### config.mk
export PLATFORM = ihp-sg13g2
export DESIGN_NAME = dffnre_wr_arbiter_flat
export DESIGN_NICKNAME = d
export VERILOG_FILES = /design/src/rtl/dffnre_wr_arbiter_pkg.sv /design/src/rtl/dffnre_wr_arbiter_if.sv /design/src/rtl/dffnre_wr_arbiter_rr_pick.sv /design/src/rtl/dffnre_wr_arbiter.sv /design/src/flat_wrapper.sv
export SDC_FILE = /design/constraint.sdc
export NUM_CORES = 1
export LEC_CHECK = 0
export BUFFER_PORTS_ARGS = -buffer_cell sg13g2_buf_2
export CAP_MARGIN = 20
export CORE_MARGIN = 20
export CORE_UTILIZATION = 50
export CTS_CLUSTER_DIAMETER = 30
export DETAILED_ROUTE_END_ITERATION = 8
export GPL_ROUTABILITY_DRIVEN = 0
export PLACE_DENSITY_LB_ADDON = 0.25
export SLEW_MARGIN = 0
export SYNTH_ARGS = -nofsm -noshare
export SYNTH_HDL_FRONTEND = slang
export SYNTH_HIERARCHICAL = 1
export SYNTH_SLANG_ARGS = --single-unit
### constraint.sdc
create_clock -name C -period 2.5 [get_ports C]
set_input_delay 0.125 -clock C [delete_from_list [all_inputs] [get_ports C]]
set_output_delay 0.125 -clock C [all_outputs]
set_load 0.03 [all_outputs]
### src/rtl/dffnre_wr_arbiter_pkg.sv
// Shared types and sizing helpers for the DFFNRE bank write arbiter.
package dffnre_arb_pkg;

  typedef enum logic [1:0] {
    IDLE  = 2'd0,
    GRANT = 2'd1,
    COOL  = 2'd2
  } arb_state_e;

  localparam int unsigned CNT_W       = 4;
  localparam int unsigned NUM_REQ_DEF = 4;
  localparam int unsigned IDX_W       = $clog2(NUM_REQ_DEF);

  function automatic int unsigned idx_width(input int unsigned n);
    return (n < 2) ? 1 : $clog2(n);
  endfunction

endpackage

### src/rtl/dffnre_wr_arbiter_if.sv
// Requester/bank-side bus of the write arbiter; slave = arbiter, master = requester logic.
interface dffnre_wr_arbiter_if
  import dffnre_arb_pkg::*;
#(
  parameter int unsigned NUM_REQ    = 4,
  parameter int unsigned DATA_WIDTH = 8
);
  localparam int unsigned GID_W = idx_width(NUM_REQ);

  logic [NUM_REQ-1:0]            REQ;
  logic [NUM_REQ*DATA_WIDTH-1:0] REQ_DATA;
  logic [NUM_REQ-1:0]            GNT;
  logic [NUM_REQ-1:0]            ACK;
  logic                          E;
  logic [DATA_WIDTH-1:0]         D;
  logic [GID_W-1:0]              GNT_ID;
  logic                          BUSY;

  modport master (
    output REQ, REQ_DATA,
    input  GNT, ACK, E, D, GNT_ID, BUSY
  );

  modport slave (
    input  REQ, REQ_DATA,
    output GNT, ACK, E, D, GNT_ID, BUSY
  );

endinterface

### src/rtl/dffnre_wr_arbiter_rr_pick.sv
// Combinational round-robin picker: first set request at or after i_ptr, wrapping.
module rr_pick #(
  parameter int unsigned NUM_REQ = 4,
  parameter int unsigned IDX_W   = 2
) (
  input  logic [NUM_REQ-1:0] i_req,
  input  logic [IDX_W-1:0]   i_ptr,
  output logic [IDX_W-1:0]   o_sel,
  output logic               o_valid
);

  logic [IDX_W:0] w_pos;

  always_comb begin
    o_sel   = '0;
    o_valid = 1'b0;
    w_pos   = '0;
    for (int unsigned i = 0; i < NUM_REQ; i++) begin
      w_pos = {1'b0, i_ptr} + (IDX_W+1)'(i);
      if (w_pos >= (IDX_W+1)'(NUM_REQ)) begin
        w_pos = w_pos - (IDX_W+1)'(NUM_REQ);
      end
      if (!o_valid && i_req[w_pos[IDX_W-1:0]]) begin
        o_valid = 1'b1;
        o_sel   = w_pos[IDX_W-1:0];
      end
    end
  end

endmodule

### src/rtl/dffnre_wr_arbiter.sv
// Round-robin, burst-limited write arbiter driving E/D of a negedge-capture DFFNRE bank.
module dffnre_wr_arbiter
  import dffnre_arb_pkg::*;
#(
  parameter int unsigned NUM_REQ    = 4,
  parameter int unsigned DATA_WIDTH = 8,
  parameter int unsigned MAX_BURST  = 4
) (
  input  logic                C,
  input  logic                R,
  dffnre_wr_arbiter_if.slave  bus
);

  localparam int unsigned IW = idx_width(NUM_REQ);

  arb_state_e            r_state;
  logic [NUM_REQ-1:0]    r_gnt;
  logic [NUM_REQ-1:0]    r_ack;
  logic                  r_e;
  logic [DATA_WIDTH-1:0] r_d;
  logic [IW-1:0]         r_gnt_id;
  logic [IW-1:0]         r_ptr;
  logic [CNT_W-1:0]      r_cnt;
  logic                  r_busy;

  logic [IW-1:0]         w_sel;
  logic                  w_sel_vld;
  logic [NUM_REQ-1:0]    w_sel_oh;
  logic [NUM_REQ-1:0]    w_owner_oh;
  logic                  w_cont;
  logic [IW-1:0]         w_next_ptr;
  logic [DATA_WIDTH-1:0] w_slot [NUM_REQ];

  rr_pick #(
    .NUM_REQ (NUM_REQ),
    .IDX_W   (IW)
  ) u_pick (
    .i_req   (bus.REQ),
    .i_ptr   (r_ptr),
    .o_sel   (w_sel),
    .o_valid (w_sel_vld)
  );

  always_comb begin
    for (int unsigned i = 0; i < NUM_REQ; i++) begin
      w_slot[i] = bus.REQ_DATA[i*DATA_WIDTH +: DATA_WIDTH];
    end
  end

  assign w_sel_oh   = NUM_REQ'(1) << w_sel;
  assign w_owner_oh = NUM_REQ'(1) << r_gnt_id;
  assign w_cont     = (r_state == GRANT) && bus.REQ[r_gnt_id] &&
                      (r_cnt < CNT_W'(MAX_BURST));
  assign w_next_ptr = (r_gnt_id == IW'(NUM_REQ-1)) ? '0 : r_gnt_id + IW'(1);

  // IDLE and COOL arbitrate identically; COOL only exists to force one E=0 negedge.
  always_ff @(posedge C or negedge R) begin
    if (!R) begin
      r_state  <= IDLE;
      r_gnt    <= '0;
      r_ack    <= '0;
      r_e      <= 1'b0;
      r_d      <= '0;
      r_gnt_id <= '0;
      r_ptr    <= '0;
      r_cnt    <= '0;
      r_busy   <= 1'b0;
    end else begin
      case (r_state)
        IDLE, COOL: begin
          if (w_sel_vld) begin
            r_state  <= GRANT;
            r_gnt    <= w_sel_oh;
            r_ack    <= w_sel_oh;
            r_e      <= 1'b1;
            r_d      <= w_slot[w_sel];
            r_gnt_id <= w_sel;
            r_busy   <= 1'b1;
            r_cnt    <= CNT_W'(1);
          end else begin
            r_state <= IDLE;
            r_gnt   <= '0;
            r_ack   <= '0;
            r_e     <= 1'b0;
            r_busy  <= 1'b0;
          end
        end
        GRANT: begin
          if (w_cont) begin
            r_ack <= w_owner_oh;
            r_e   <= 1'b1;
            r_d   <= w_slot[r_gnt_id];
            r_cnt <= r_cnt + CNT_W'(1);
          end else begin
            r_state <= COOL;
            r_gnt   <= '0;
            r_ack   <= '0;
            r_e     <= 1'b0;
            r_busy  <= 1'b0;
            r_ptr   <= w_next_ptr;
          end
        end
        default: begin
          r_state <= IDLE;
          r_gnt   <= '0;
          r_ack   <= '0;
          r_e     <= 1'b0;
          r_busy  <= 1'b0;
        end
      endcase
    end
  end

  assign bus.GNT    = r_gnt;
  assign bus.ACK    = r_ack;
  assign bus.E      = r_e;
  assign bus.D      = r_d;
  assign bus.GNT_ID = r_gnt_id;
  assign bus.BUSY   = r_busy;

endmodule

### src/flat_wrapper.sv
// flat-port wrapper written by rule: the top's interface ports become plain ports
module dffnre_wr_arbiter_flat import dffnre_arb_pkg::*;
#(
  parameter int unsigned NUM_REQ    = 4,
  parameter int unsigned DATA_WIDTH = 8,
  parameter int unsigned MAX_BURST  = 4
)
  (C, R, bus_REQ, bus_REQ_DATA, bus_GNT, bus_ACK, bus_E, bus_D, bus_GNT_ID, bus_BUSY);
  dffnre_wr_arbiter_if #(.NUM_REQ(NUM_REQ), .DATA_WIDTH(DATA_WIDTH)) bus_i ();
  input  logic C;
  input  logic R;
  input wire logic [$bits(bus_i.REQ)-1:0] bus_REQ;
  input wire logic [$bits(bus_i.REQ_DATA)-1:0] bus_REQ_DATA;
  output wire logic [$bits(bus_i.GNT)-1:0] bus_GNT;
  output wire logic [$bits(bus_i.ACK)-1:0] bus_ACK;
  output wire logic [$bits(bus_i.E)-1:0] bus_E;
  output wire logic [$bits(bus_i.D)-1:0] bus_D;
  output wire logic [$bits(bus_i.GNT_ID)-1:0] bus_GNT_ID;
  output wire logic [$bits(bus_i.BUSY)-1:0] bus_BUSY;
  assign bus_i.REQ = bus_REQ;
  assign bus_i.REQ_DATA = bus_REQ_DATA;
  assign bus_GNT = bus_i.GNT;
  assign bus_ACK = bus_i.ACK;
  assign bus_E = bus_i.E;
  assign bus_D = bus_i.D;
  assign bus_GNT_ID = bus_i.GNT_ID;
  assign bus_BUSY = bus_i.BUSY;
  dffnre_wr_arbiter #(.NUM_REQ(NUM_REQ), .DATA_WIDTH(DATA_WIDTH), .MAX_BURST(MAX_BURST)) u_core (.C(C), .R(R), .bus(bus_i));
endmodule
==> results of run 1 <==
## per-layer routing
metal / vias to the layer above / GRT usage
Metal5: - / 0
Metal4: 3 / 0.00105
Metal3: 58 / 0.101
Metal2: 685 / 0.188
Metal1: 748 / -
## cell type report
cell class                 instances  share of cell area
inverter                           8              0.0125
clock buffer                       5              0.0209
multi-input combinational        116               0.403
timing repair buffer              73               0.182
clock inverter                     1             0.00156
sequential                        27               0.380
## kinds of logic (layout without fill, tap and decap cells)
kind of cell              count (synthesis)  after routing  share of synthesized area
DFF                                      27             27                      0.457
buffers and inverters                    20             87                     0.0589
AOI/OAI and AO/OA                        45             45                      0.158
muxes                                    15             15                      0.156
and+or+nand+nor                          55             55                      0.165
xor gates and xnor gates                  1              1                    0.00501
## layout by cell type (no fill, tap or decap), drive strengths merged
master   n
a21o     5
a21oi   22
a221oi   5
a22oi    2
and2     7
and3     1
and4     1
buf     78
dfrbpq  27
inv      9
mux2     6
mux4     9
nand2    8
nand2b   6
nand3    4
nand3b   1
nand4    1
nor2    14
nor2b    6
nor3     3
o21ai   11
or2      2
or4      1
xnor2    1
## worst paths after layout
kind                                 start                   end  cells past startpoint
setup reg to reg           u_core/bus.BUSY       u_core/bus.D[1]                      7
setup / recovery           u_core/bus.BUSY       u_core/bus.D[1]                      7
min in group C             bus_REQ_DATA[3]       u_core/bus.D[3]                      3
hold reg to reg            u_core/r_cnt[3]       u_core/r_cnt[3]                      1
hold / removal                           R  u_core/bus.GNT_ID[0]                      1
max in group asynchronous                R       u_core/bus.D[7]                      2
## registers in the layout, indices dropped and copies added (netlist names)
signal and cells:
u_core/bus.D 8, u_core/bus.E 1, u_core/r_cnt 4, u_core/r_state 1, u_core/bus.BUSY 1, u_core/bus.GNT_ID 2, u_core/r_ptr 2, u_core/bus.GNT 4
u_core/bus.ACK 4
## through the flow
stage          hold WS, ns  power [W]  instances  area [sq um]
3_5_place_dp         0.268    0.00190        224          3400
5_1_grt              0.150    0.00218        230          3480
6_report             0.163    0.00206        230          3480
4_1_cts              0.155    0.00207        230          3480
3_3_place_gp         0.269    0.00187        224          3400
2_1_floorplan        0.222    0.00165        163          2900
## power by group through the flow
stage | Combinational [W] | Sequential (W) | Clock [W]
4_1_cts | 0.000964 | 0.000934 | 0.000168
6_report | 0.000960 | 0.000934 | 0.000163
2_1_floorplan | 0.000601 | 0.00105 | 0
3_5_place_dp | 0.000958 | 0.000942 | 0
3_3_place_gp | 0.000935 | 0.000932 | 0
5_1_grt | 0.00104 | 0.000948 | 0.000185
==> impl.org, run 1 <==
** Synth
- Gate Count Post-Synth :: ~160
- Of all cell types, the one taking the most synthesized area is sg13g2_dfrbpq_1.
- Yosys top cell area share :: 0.457
- Dominant cells by area after synthesis :: sg13g2_dfrbpq_1, sg13g2_mux4_1, sg13g2_a21oi_1
- By instance count, the leading cell after synthesis is sg13g2_dfrbpq_1.
- Warnings, synthesis :: 5
- Syn Area/Cell :: 17.8 sq um
- The synthesized netlist contains 26 unique library cells.
- In this run the cell area of the synthesized design comes to 0.00290 sq mm.
- Top FF cell, synth :: sg13g2_dfrbpq_1
- Top cell types by occurrence after synthesis :: sg13g2_dfrbpq_1, sg13g2_a21oi_1, sg13g2_nor2_1
- Total nets after synthesis :: 201
- Sequential-to-total area share from yosys stat :: 0.457
- After synthesis the netlist holds a flip-flop and latch count of 27.

** Worst setup path
- The largest individual stage delay along the critical path comes from the cell sg13g2_nor2b_1.
- Data arrival time of the critical path :: 1.68 ns
- The worst setup path is of the register to register kind.
- CP endpoint kind :: register
- The cell that appears most often on the critical path is sg13g2_buf_1.
- Chain of cells forming the critical path :: nor2b_1, and3_2, or2_1, buf_1, buf_1, nor2_1, a21oi_1
- On the worst path, the slowest cell contributes a delay of 0.36 ns.
- The setup check on the worst reg-to-reg path leaves a slack of 0.89 ns.
- The critical path contains buffers and inverters numbering 2 combined.
- STA puts the critical path data required time at around 2.6 ns.
- Family with the most delay on the worst path :: simple AND/OR/NAND/NOR gates
- Of all nets on the critical path, the largest fanout is 8.
- STA classifies the critical path startpoint as a register.

** Pwr
- Switching fraction of total power :: 0.343
- IR analysis of the VDD net gives a maximum drop of 4.05 mV.
- Fraction of power consumed by the clock network :: 0.079
- Of the total power, combinational logic draws 0.467.
- In this run the power density over the cells is 591 mW/mm^2.
- Leakage power :: 144 nW
- Net Sw Power :: between 0.0007 and 0.0008 W
- Cell internal power was estimated by the tool at 0.00135 W.
- Reg power frac :: 0.454

** Final layout
- Number of fill cells :: 278
- In the final layout, the multi-input gates occupy 0.00140 sq mm.
- Layout cell share with drive strength beyond 1 :: 0.274
- Area added between synthesis and finish :: 20.2%
- Net count of the finished layout :: approximately 270
- For this run, the share of the core covered by cells in the final layout is 0.639.
- The sequential cells in the finished layout cover a total of 0.00132 sq mm.
- Final antenna diode count :: 0

** Clock tree
- Worst skew pair latency :: approximately 0.2 ns
- H-tree levels :: 2
- Number of clock sinks seen by CTS :: 27
- Clock tree from TritonCTS :: done
- Clock-pin slew was measured on the worst setup and hold paths at about 0.050 ns.
- Post-CTS timing repair inserted 0 buffers for setup.
- After clock tree synthesis, the repair step resized 0 gates.
- Clock tree synthesis inserted a total of 5 buffers.
- In this run, post-CTS hold repair placed 0 buffers.
- Number of buffers on the longest clock path :: 2
- CTS placed an instance of sg13g2_buf_4 at the clock tree root.

** Timing
- The number of hold-slack violations in the final timing report was 0.
- Final Critical Period :: 1.61 ns
- The max-fanout violation count was 0.
- Between clock sinks in the finished design, the worst skew comes to approximately 0.0065 ns.
- In this run the tightest slew margin relative to its limit is 0.848.
- Dividing the final minimum period by the clock period gives 0.644.
- Setup slack after layout :: 0.891 ns
- Number of endpoints failing setup at the final stage :: 0
- Achievable frequency :: between 600 and 700 MHz
- For the final routed database, the setup TNS stands at 0 ns.
- Setup repair after global routing left no endpoint under its margin.
- The max-slew violation count is 0.
- Slew @ Worst Pin :: 0.381 ns

** Route
- Using the TritonRoute via totals, the vias-per-cell ratio works out to 6.50.
- DRC violation total after the first TritonRoute iteration :: between 100 and 150
- The routed layout has 1494 vias.
- Uppermost signal routing layer after detailed routing :: Metal5
- For this run, design rule violations remaining after detail routing come to 0.
- The count of nets left with antenna violations once routing finished came out at 0.
- Total Routed Length :: 6.62 mm
- The detailed router put a total of 3.58 mm of wire on Metal2.
- In the detailed route, the total length drawn on Metal3 is ~2.7 mm.
- The first detailed-routing pass took 4 iterations.
- After detailed routing, the average wire length per cell comes to 28.8 um.
- In the detailed route, the total length drawn on Metal4 is 301 um.

** Floorplanning
- The initial utilization of the core area, before any placement, comes to 0.532.
- In this run the count of I/O pins placed on the die edge is 58.
- Area of the core region :: 0.00545 sq mm
- The die is 116 um tall.
- The die covers 0.0135 sq mm.
- During tapcell insertion the tool placed 0 well taps.
- The floorplan has 19 rows.
- The die is 116 um wide.

** Global routing
- In the global route stage, overall resource usage came out at 0.0695.
- Initial antenna violation count :: 0
- First-pass GRT wire length :: 10.3 mm
- The via count of the first global-routing pass was 1469.
- Maximum number of pins on one net before global-route repair :: 9
- GR Overflow Total :: 0

** Placed design
- Setup slack at placement :: 0.944 ns
- HPWL after detailed placement :: 5.55 mm
- Buffers on Ports :: 57

** Min path
- Worst min-delay path class :: primary input to asynchronous set/reset pin

** Flow run
- Maxcap violations :: 0

** Outcome
- Run status :: finished, final reports clean
(Power assumes the default switching activity.)
==> inputs of run 2 (changes only) <==
--- a/config.mk
+++ b/config.mk
@@ -8,7 +8,7 @@
 export BUFFER_PORTS_ARGS = -buffer_cell sg13g2_buf_2
 export CAP_MARGIN = 20
 export CORE_MARGIN = 20
-export CORE_UTILIZATION = 50
+export CORE_UTILIZATION = 47
 export CTS_CLUSTER_DIAMETER = 30
 export DETAILED_ROUTE_END_ITERATION = 8
 export GPL_ROUTABILITY_DRIVEN = 0
==> constraint.sdc (replaced) <==
create_clock -name C -period 1.3 [get_ports C]
set_input_delay 0.065 -clock C [delete_from_list [all_inputs] [get_ports C]]
set_output_delay 0.065 -clock C [all_outputs]
set_load 0.03 [all_outputs]
==> run 2 against run 1 <==
The flow now finishes with violations (setup timing). Maximum frequency grew 21%. Critical path depth is the same. Wire length grew 2.9%. Design area grew 4.1%. Die area grew 4.2%.
==> impl.org, run 2 (same netlist as run 1, synthesis figures left out) <==
** Outcome
- Run status :: finished, violations left
- The checks that failed: setup timing.

** Clock tree
- The cell sitting at the root of the clock tree is a sg13g2_buf_4.
- Total clock buffers created by CTS :: 5 (unchanged)
- The clock latency of the later-clocked register in the worst-skew pair was 0.19 ns (about the same).
- The number of hold buffers added after cts is 0 (unchanged).
- TritonCTS built the clock tree.
- Number of clock sinks seen by CTS :: 27 (unchanged)
- The clock transition at the registers of the reported paths came to 0.05 ns (about the same).
- The maximum level of the CTS H-tree is 2 (unchanged).
- The maximum buffer depth of the clock tree is 2 (unchanged).

** Floorplanning
- Floorplan row count :: 20 (+1)
- The number of tap cells inserted was 0 (unchanged).
- DIE AREA :: 0.0140 sq mm (+4.2%)
- The die width came to 118 um (+2.1%).
- Area of the core region :: 0.00591 sq mm (+8.6%)
- The die outline height is 118 um (+2.1%).
- Number of top-level pins :: 58 (unchanged)
- The initial cell density of the core came to 0.490 (-0.0421).

** Worst setup path
- Req. time, crit path :: 1.38 ns (-1.19 ns)
- CP endpoint kind :: register
- Startpoint kind of the worst setup timing path :: register
- Critical path class :: register to register
- The arrival time at the worst endpoint came to 1.41 ns (-0.27 ns).
- Maximum net fanout on the critical path :: 3 (-5)
- Logic depth of the worst register-to-register path :: 7 (unchanged)

** Placed design
- Post-placement cell count :: 232 (+3.6%)
- The count of input and output buffers is 57 (unchanged).
- The half-perimeter wire length after detailed placement was 5.58 mm (+0.51%).

** Route
- The number of optimization iterations in the first detailed-route pass is 4 (unchanged).
- DRC violation total after the first TritonRoute iteration :: 88 (-25%)
- Per-cell routed wire length :: 28.2 um (-1.8%)
- Number of design rule violations left after detail routing :: 0 (unchanged)
- The number of routed nets with antenna violations came to 0 (unchanged).
- The number of vias after detailed routing was 1474 (-1.3%).
- Total Routed Length :: 6.81 mm (+2.9%)
- The routed via count divided by cell count was 6.12 (-5.8%).

** Global routing
- First-pass GRT wire length :: 10.5 mm (+1.7%)
- The via count of the first global-routing pass came to 1552 (+5.7%).
- The largest net degree at the start of global routing is 9 (unchanged).
- GR Util All Layers :: 0.0663 (-0.00321)
- Initial antenna violation count :: 0 (unchanged)
- The overflow left after global routing was 0 (unchanged).

** Timing
- Minimum hold slack :: 0.102 ns (-0.0606 ns)
- The maximum clock rate was 751 MHz (+21%).
- The pin slew with the least headroom to its limit came to 0.245 ns (-0.136 ns).
- Clock skew :: 0.00719 ns (+0.000715 ns)
- Setup slack after layout :: -0.0312 ns (-0.922 ns)
- The max-slew violation count came to 0 (unchanged).
- The max-fanout violation count was 0 (unchanged).
- The number of endpoints failing setup at the final stage was 5 (+5).
- The remaining max-slew budget at the tightest pin was 0.902 (+0.0543).
- The minimum clock period came to 1.33 ns (-0.278 ns).
- The number of hold-slack violations in the final timing report is 0 (unchanged).
- Final critical-path share of the clock period :: 1.02 (+0.380)
- Setup repair after global routing could not meet its margin everywhere.

** Final layout
- The count of fill cells added during filler insertion was 328 (+18%).
- The net total in the final layout was 280 (+4.1%).
- In the layout the commonest cells are sg13g2_buf_2, sg13g2_dfrbpq_1, sg13g2_buf_1, sg13g2_a21oi_1, sg13g2_nor2_1.
- Number of flip-flops under the largest register name :: 8 (unchanged)
- Non-filler instance count after layout :: 241 (+4.8%)
- The core utilization of the finished layout came to 0.613 (-0.0263).
- Most common cell after layout, fill and taps aside :: sg13g2_buf_2
- The count of inserted antenna diode cells is 0 (unchanged).
- The fraction of layout instances using a drive strength above 1 came to 0.315 (+0.0414).
- Area added between synthesis and finish :: 25.1%

** Flow run
- The number of max-capacitance violations reported was 0 (unchanged).

** Min path
- The worst hold path was traced through 3 stages.
- The path class of the tightest hold or removal check is primary input to register.

** Pwr
- The peak ir drop on the vdd network came to 8.48 mV (+110%).
- The power per cell area came to 1130 mW/mm^2 (+92%).
- Leakage power :: 162 nW (+13%)
==> run 2: changes by cell type in the layout (fill, tap and decap cells not counted), moves of 4 or more <==
cell / previous run / this run
sg13g2_a21oi_2: 0 / 4
sg13g2_buf_2: 57 / 62
sg13g2_a21oi_1: 22 / 18
sg13g2_buf_1: 16 / 20
==> run 2: critical path, cell delays in order (launching register included) <==
cell and delay [ns]:
sg13g2_dfrbpq_2 0.21, sg13g2_mux2_1 0.17, sg13g2_a221oi_1 0.21, sg13g2_buf_2 0.16
sg13g2_buf_2 0.09, sg13g2_mux4_1 0.22, sg13g2_a21oi_1 0.08, sg13g2_a21oi_1 0.06
==> run 2: path summary, 6_finish.rpt <==
kind / from / endpoint / slack [ns]
max: u_core/r_ptr[1] / u_core/bus.D[2] / -0.03
min: bus_REQ_DATA[5] / u_core/bus.D[5] / 0.10
max reg2reg: u_core/r_ptr[1] / u_core/bus.D[2] / -0.03
min reg2reg: u_core/r_cnt[3] / u_core/r_cnt[3] / 0.28
max in group asynchronous: R / u_core/bus.E / 0.86
min in group asynchronous: R / u_core/r_ptr[0] / 0.12
==> run 2: repair_timing <==
action                                  in CTS  in global routing
pin swaps                                    5                  5
endpoints found under the setup margin       8                 12
resized for setup                            4                  5
setup buffers                                1                  2
==> run 2: metrics by stage <==
| stage | total power [W] | TNS [ns] | worst slack (ns) | cell area (sq um) |
|---|---|---|---|---|
| 2_1_floorplan | 0.00318 | 0 | 0.0563 | 2900 |
| 3_3_place_gp | 0.00366 | 0 | 0.000837 | 3470 |
| 3_5_place_dp | 0.00373 | -0.332 | -0.0777 | 3470 |
| 4_1_cts | 0.00407 | -0.0334 | -0.0171 | 3570 |
| 5_1_grt | 0.00433 | -0.758 | -0.122 | 3620 |
| 6_report | 0.00411 | -0.0626 | -0.0312 | 3620 |
==> run 2: layer usage <==
layer	track usage	wire, um	vias up	part of all wire
Metal5	0	5	-	0.00073
Metal4	0	130	2	0.019
Metal3	0.0919	2630	32	0.39
Metal2	0.186	4040	673	0.59
Metal1	-	-	767	-
==> run 2: where the power goes <==
part	internal [W]	switching, W	total [W]
clock	0.000145	0.000175	0.000320
sequential	0.00165	0.000157	0.00181
combinational	0.000898	0.00108	0.00198
==> run 2: final cells by class <==
cell class              instances  area, sq um  area share
multi-input cells             116         1430       0.395
flip-flops and latches         27         1320       0.366
repair buffers                 84          746       0.206
clock buffers                   5         72.6      0.0200
inverters                       8         43.5      0.0120
clock inverters                 1         5.44     0.00150
==> inputs of run 3 (changes only) <==
--- a/config.mk
+++ b/config.mk
@@ -8,11 +8,12 @@
 export BUFFER_PORTS_ARGS = -buffer_cell sg13g2_buf_2
 export CAP_MARGIN = 20
 export CORE_MARGIN = 20
-export CORE_UTILIZATION = 47
+export CORE_UTILIZATION = 29
 export CTS_CLUSTER_DIAMETER = 30
 export DETAILED_ROUTE_END_ITERATION = 8
 export GPL_ROUTABILITY_DRIVEN = 0
 export PLACE_DENSITY_LB_ADDON = 0.25
+export REMOVE_ABC_BUFFERS = 1
 export SLEW_MARGIN = 0
 export SYNTH_ARGS = -nofsm -noshare
 export SYNTH_HDL_FRONTEND = slang
==> run 3 against run 2 <==
The run now ends clean. Global-route usage shrank 2.0 points. Design area grew 1.6%. Critical path depth rose by 4. Combinational power increased by 3%. Clock-buffer cell count stayed put. Worst setup slack better by 0.051 ns. Largest power group unchanged. Highest routed layer is now Metal4.
==> impl.org, run 3 (same netlist as run 1, synthesis figures left out) <==
** Pwr
- Gate power share :: 0.492 (+0.010)
- Reg power frac :: 0.430 (-0.010)
- The total power was 0.00414 W (+0.84%).
- The switching power of the nets was 0.00140 W (-1.2%).
- Switching fraction of total power :: 0.337 (-0.00681)
- The internal power consumption was 0.00274 W (+1.9%).
- The static power due to leakage is 375 nW (+130%).
- Fraction of power consumed by the clock network :: 0.078 (about the same)
- Power density over the cells :: 1130 mW/mm^2 (-0.70%)
- The peak ir drop on the vdd network is 11.2 mV (+32%).

** Worst setup path
- Req. time, crit path :: 1.38 ns (about the same)
- Family with the most delay on the worst path :: compound AO/OA/AOI/OAI gates
- CP Buf/Inv Count :: 3 (+1)
- STA classifies the critical path startpoint as a register.
- Critical path class :: register to register
- The longest individual stage delay on the worst path is 0.20 ns (-0.02 ns).
- Maximum net fanout on the critical path :: 5 (+2)
- The critical path goes through buf_2, nand2b_1, a21oi_1, a221oi_1, buf_2, buf_8, nor2b_1, a21oi_1, o21ai_1, a221oi_1, a21oi_1.
- CP max stage cell :: sg13g2_dfrbpq_2
- Data arrival time of the critical path :: 1.36 ns (-0.05 ns)
- Logic depth of the worst register-to-register path :: 11 (+4)
- The critical path depth in cells came to 11 (+4).
- Cell mode on critical path :: sg13g2_a21oi_1
- The worst setup path is captured at a register.

** Timing
- Number of endpoints failing setup at the final stage :: 0 (-5)
- Slew @ Worst Pin :: 0.227 ns (-0.0175 ns)
- Normalized max-slew margin :: 0.909 (+0.00697)
- The minimum clock period is 1.28 ns (-0.0512 ns).
- The max-slew violation count was 0 (unchanged).
- RSZ-0062 raised after global routing :: true
- Clock skew :: 0.00471 ns (-0.00248 ns)
- The number of hold-slack violations in the final timing report was 0 (unchanged).
- Achievable frequency :: 781 MHz (+4.0%)
- The max-fanout violation count was 0 (unchanged).
- The share of the cycle needed by the critical path after routing came to 0.985 (-0.0394).
- The final worst slack was 0.0201 ns (+0.0512 ns).

** Route
- The total detailed-routing wirelength came to 6.63 mm (-2.7%).
- Antenna viol nets, final :: 0 (unchanged)
- The routed via count divided by cell count was 5.82 (-4.8%).
- Via count :: 1420 (-3.7%)
- Per-cell routed wire length :: 27.2 um (-3.9%)
- The number of optimization iterations in the first detailed-route pass was 4 (unchanged).
- Number of design rule violations left after detail routing :: 0 (unchanged)
- The number of DRC markers in iteration 0 was 83 (-5.7%).

** Placed design
- HPWL after detailed placement :: 5.42 mm (-2.9%)
- The post-placement worst setup slack was -0.0506 ns (+0.0272 ns).
- Buffers on Ports :: 57 (unchanged)

** Floorplanning
- Floorplan row count :: 25 (+25%)
- The placeable core region is 0.00939 sq mm (+59%).
- DIE AREA :: 0.0196 sq mm (+39%)
- Die Span Y :: 140 um (+18%)
- The die width is 140 um (+18%).
- The number of top-level design ports is 58 (unchanged).
- The number of tap cells inserted was 0 (unchanged).
- The initial cell density of the core was 0.308 (-0.181).

** Final layout
- Net count of the finished layout :: 283 (+1.1%)
- The area of combinational cells with multiple inputs is 0.00142 sq mm (-0.51%).
- The fraction of layout instances using a drive strength above 1 came to 0.324 (+0.00842).
- Most common cell after layout, fill and taps aside :: sg13g2_buf_2
- Layout Utilization :: 0.392 (-0.221)
- Number of flip-flops under the largest register name :: 8 (unchanged)
- Number of fill cells :: 604 (+84%)
- Area added between synthesis and finish :: 27.1%
- Register cell area after layout :: 0.00132 sq mm (unchanged)
- The top cell types in the final layout, fill and taps aside, are sg13g2_buf_2, sg13g2_dfrbpq_1, sg13g2_buf_1, sg13g2_a21oi_1, sg13g2_nor2_1.
- The count of inserted antenna diode cells was 0 (unchanged).

** Global routing
- The overflow left after global routing came to 0 (unchanged).
- GRT Metal4 Usage :: 0 (unchanged)
- Number of global-route vias before repair :: 1482 (-4.5%)
- The largest net degree at the start of global routing is 9 (unchanged).
- The initial antenna violation count is 0 (unchanged).
- GR Util All Layers :: 0.0459 (-0.0204)
- The global routing Metal3 resource utilization is 0.0739 (-0.0180).
- Metal2 is the most crowded layer.
- Metal2 capacity usage during global routing :: 0.115 (-0.0714)
- First-pass GRT wire length :: 9.92 mm (-5.1%)

** Clock tree
- The number of clock sinks seen by CTS came to 27 (unchanged).
- Clock tree from TritonCTS :: done
- Clock tree synthesis selected as its root buffer the cell sg13g2_buf_4.
- Count of hold buffers inserted by post-cts repair :: 0 (unchanged)
- Total clock buffers created by CTS :: 5 (unchanged)
- The maximum buffer depth of the clock tree is 2 (unchanged).
- H-tree levels :: 2 (unchanged)
- The clock transition at the registers of the reported paths was 0.05 ns (about the same).
- The clock latency of the later-clocked register in the worst-skew pair was 0.20 ns (about the same).

** Flow run
- Maxcap violations :: 0 (unchanged)

** Min path
- Worst min-delay path class :: primary input to asynchronous set/reset pin

** Outcome
- Run status :: finished, final reports clean
run 3: changes by cell type in the layout (fill, tap and decap cells not counted):
cell,change
sg13g2_buf_2,+1
sg13g2_buf_8,+2
sg13g2_nor3_2,-1
sg13g2_buf_1,-1
sg13g2_buf_4,+1
sg13g2_nor3_1,+1
run 3: final timing paths:
kind / start / slack [ns] / end
setup / recovery: u_core/r_ptr[1] / 0.02 / u_core/bus.D[1]
hold / removal: R / 0.1 / u_core/bus.D[5]
setup reg to reg: u_core/r_ptr[1] / 0.02 / u_core/bus.D[1]
hold reg to reg: u_core/r_cnt[3] / 0.28 / u_core/r_cnt[3]
max in group asynchronous: R / 0.91 / u_core/bus.GNT[1]
min in group C: bus_REQ_DATA[8] / 0.10 / u_core/bus.D[0]
run 3: power groups by stage:
stage	Clock, W	Combinational, W	Sequential [W]
3_3_place_gp	0	0.00195	0.00179
5_1_grt	0.000360	0.00222	0.00181
2_1_floorplan	0	0.000965	0.00210
6_report	0.000325	0.00204	0.00178
3_5_place_dp	0	0.00194	0.00180
4_1_cts	0.000337	0.00199	0.00178
run 3: metal layers:
metal | vias to the layer above | share of wire | wire, um
Metal4 | 0 | 0.0092 | 61
Metal1 | 775 | - | -
Metal2 | 639 | 0.55 | 3620
Metal3 | 6 | 0.44 | 2940
Metal5 | - | 0 | 0
run 3: area by class of cell:
cell class                      instances  area share
Sequential cell                        27       0.360
Timing Repair Buffer                   87       0.220
Inverter                                8      0.0118
Multi-Input combinational cell        116       0.387
Clock inverter                          1     0.00148
Clock buffer                            5      0.0197
run 3: what timing repair did:
action,CTS,global route
setup endpoints to repair,7,11
resized for setup,5,9
setup buffers,2,2
pin swaps,3,1
run 3: per-stage QoR:
step / instance area [sq um] / TNS [ns] / hold slack, ns / std cells
CTS: 3620 / -0.00852 / 0.0976 / 243
global placement: 3500 / -0.0199 / 0.268 / 235
global route: 3680 / -0.466 / 0.0989 / 244
floorplan: 2770 / -7.38 / 0.162 / 151
finish: 3680 / 0 / 0.0959 / 244
detailed placement: 3500 / -0.161 / 0.266 / 235
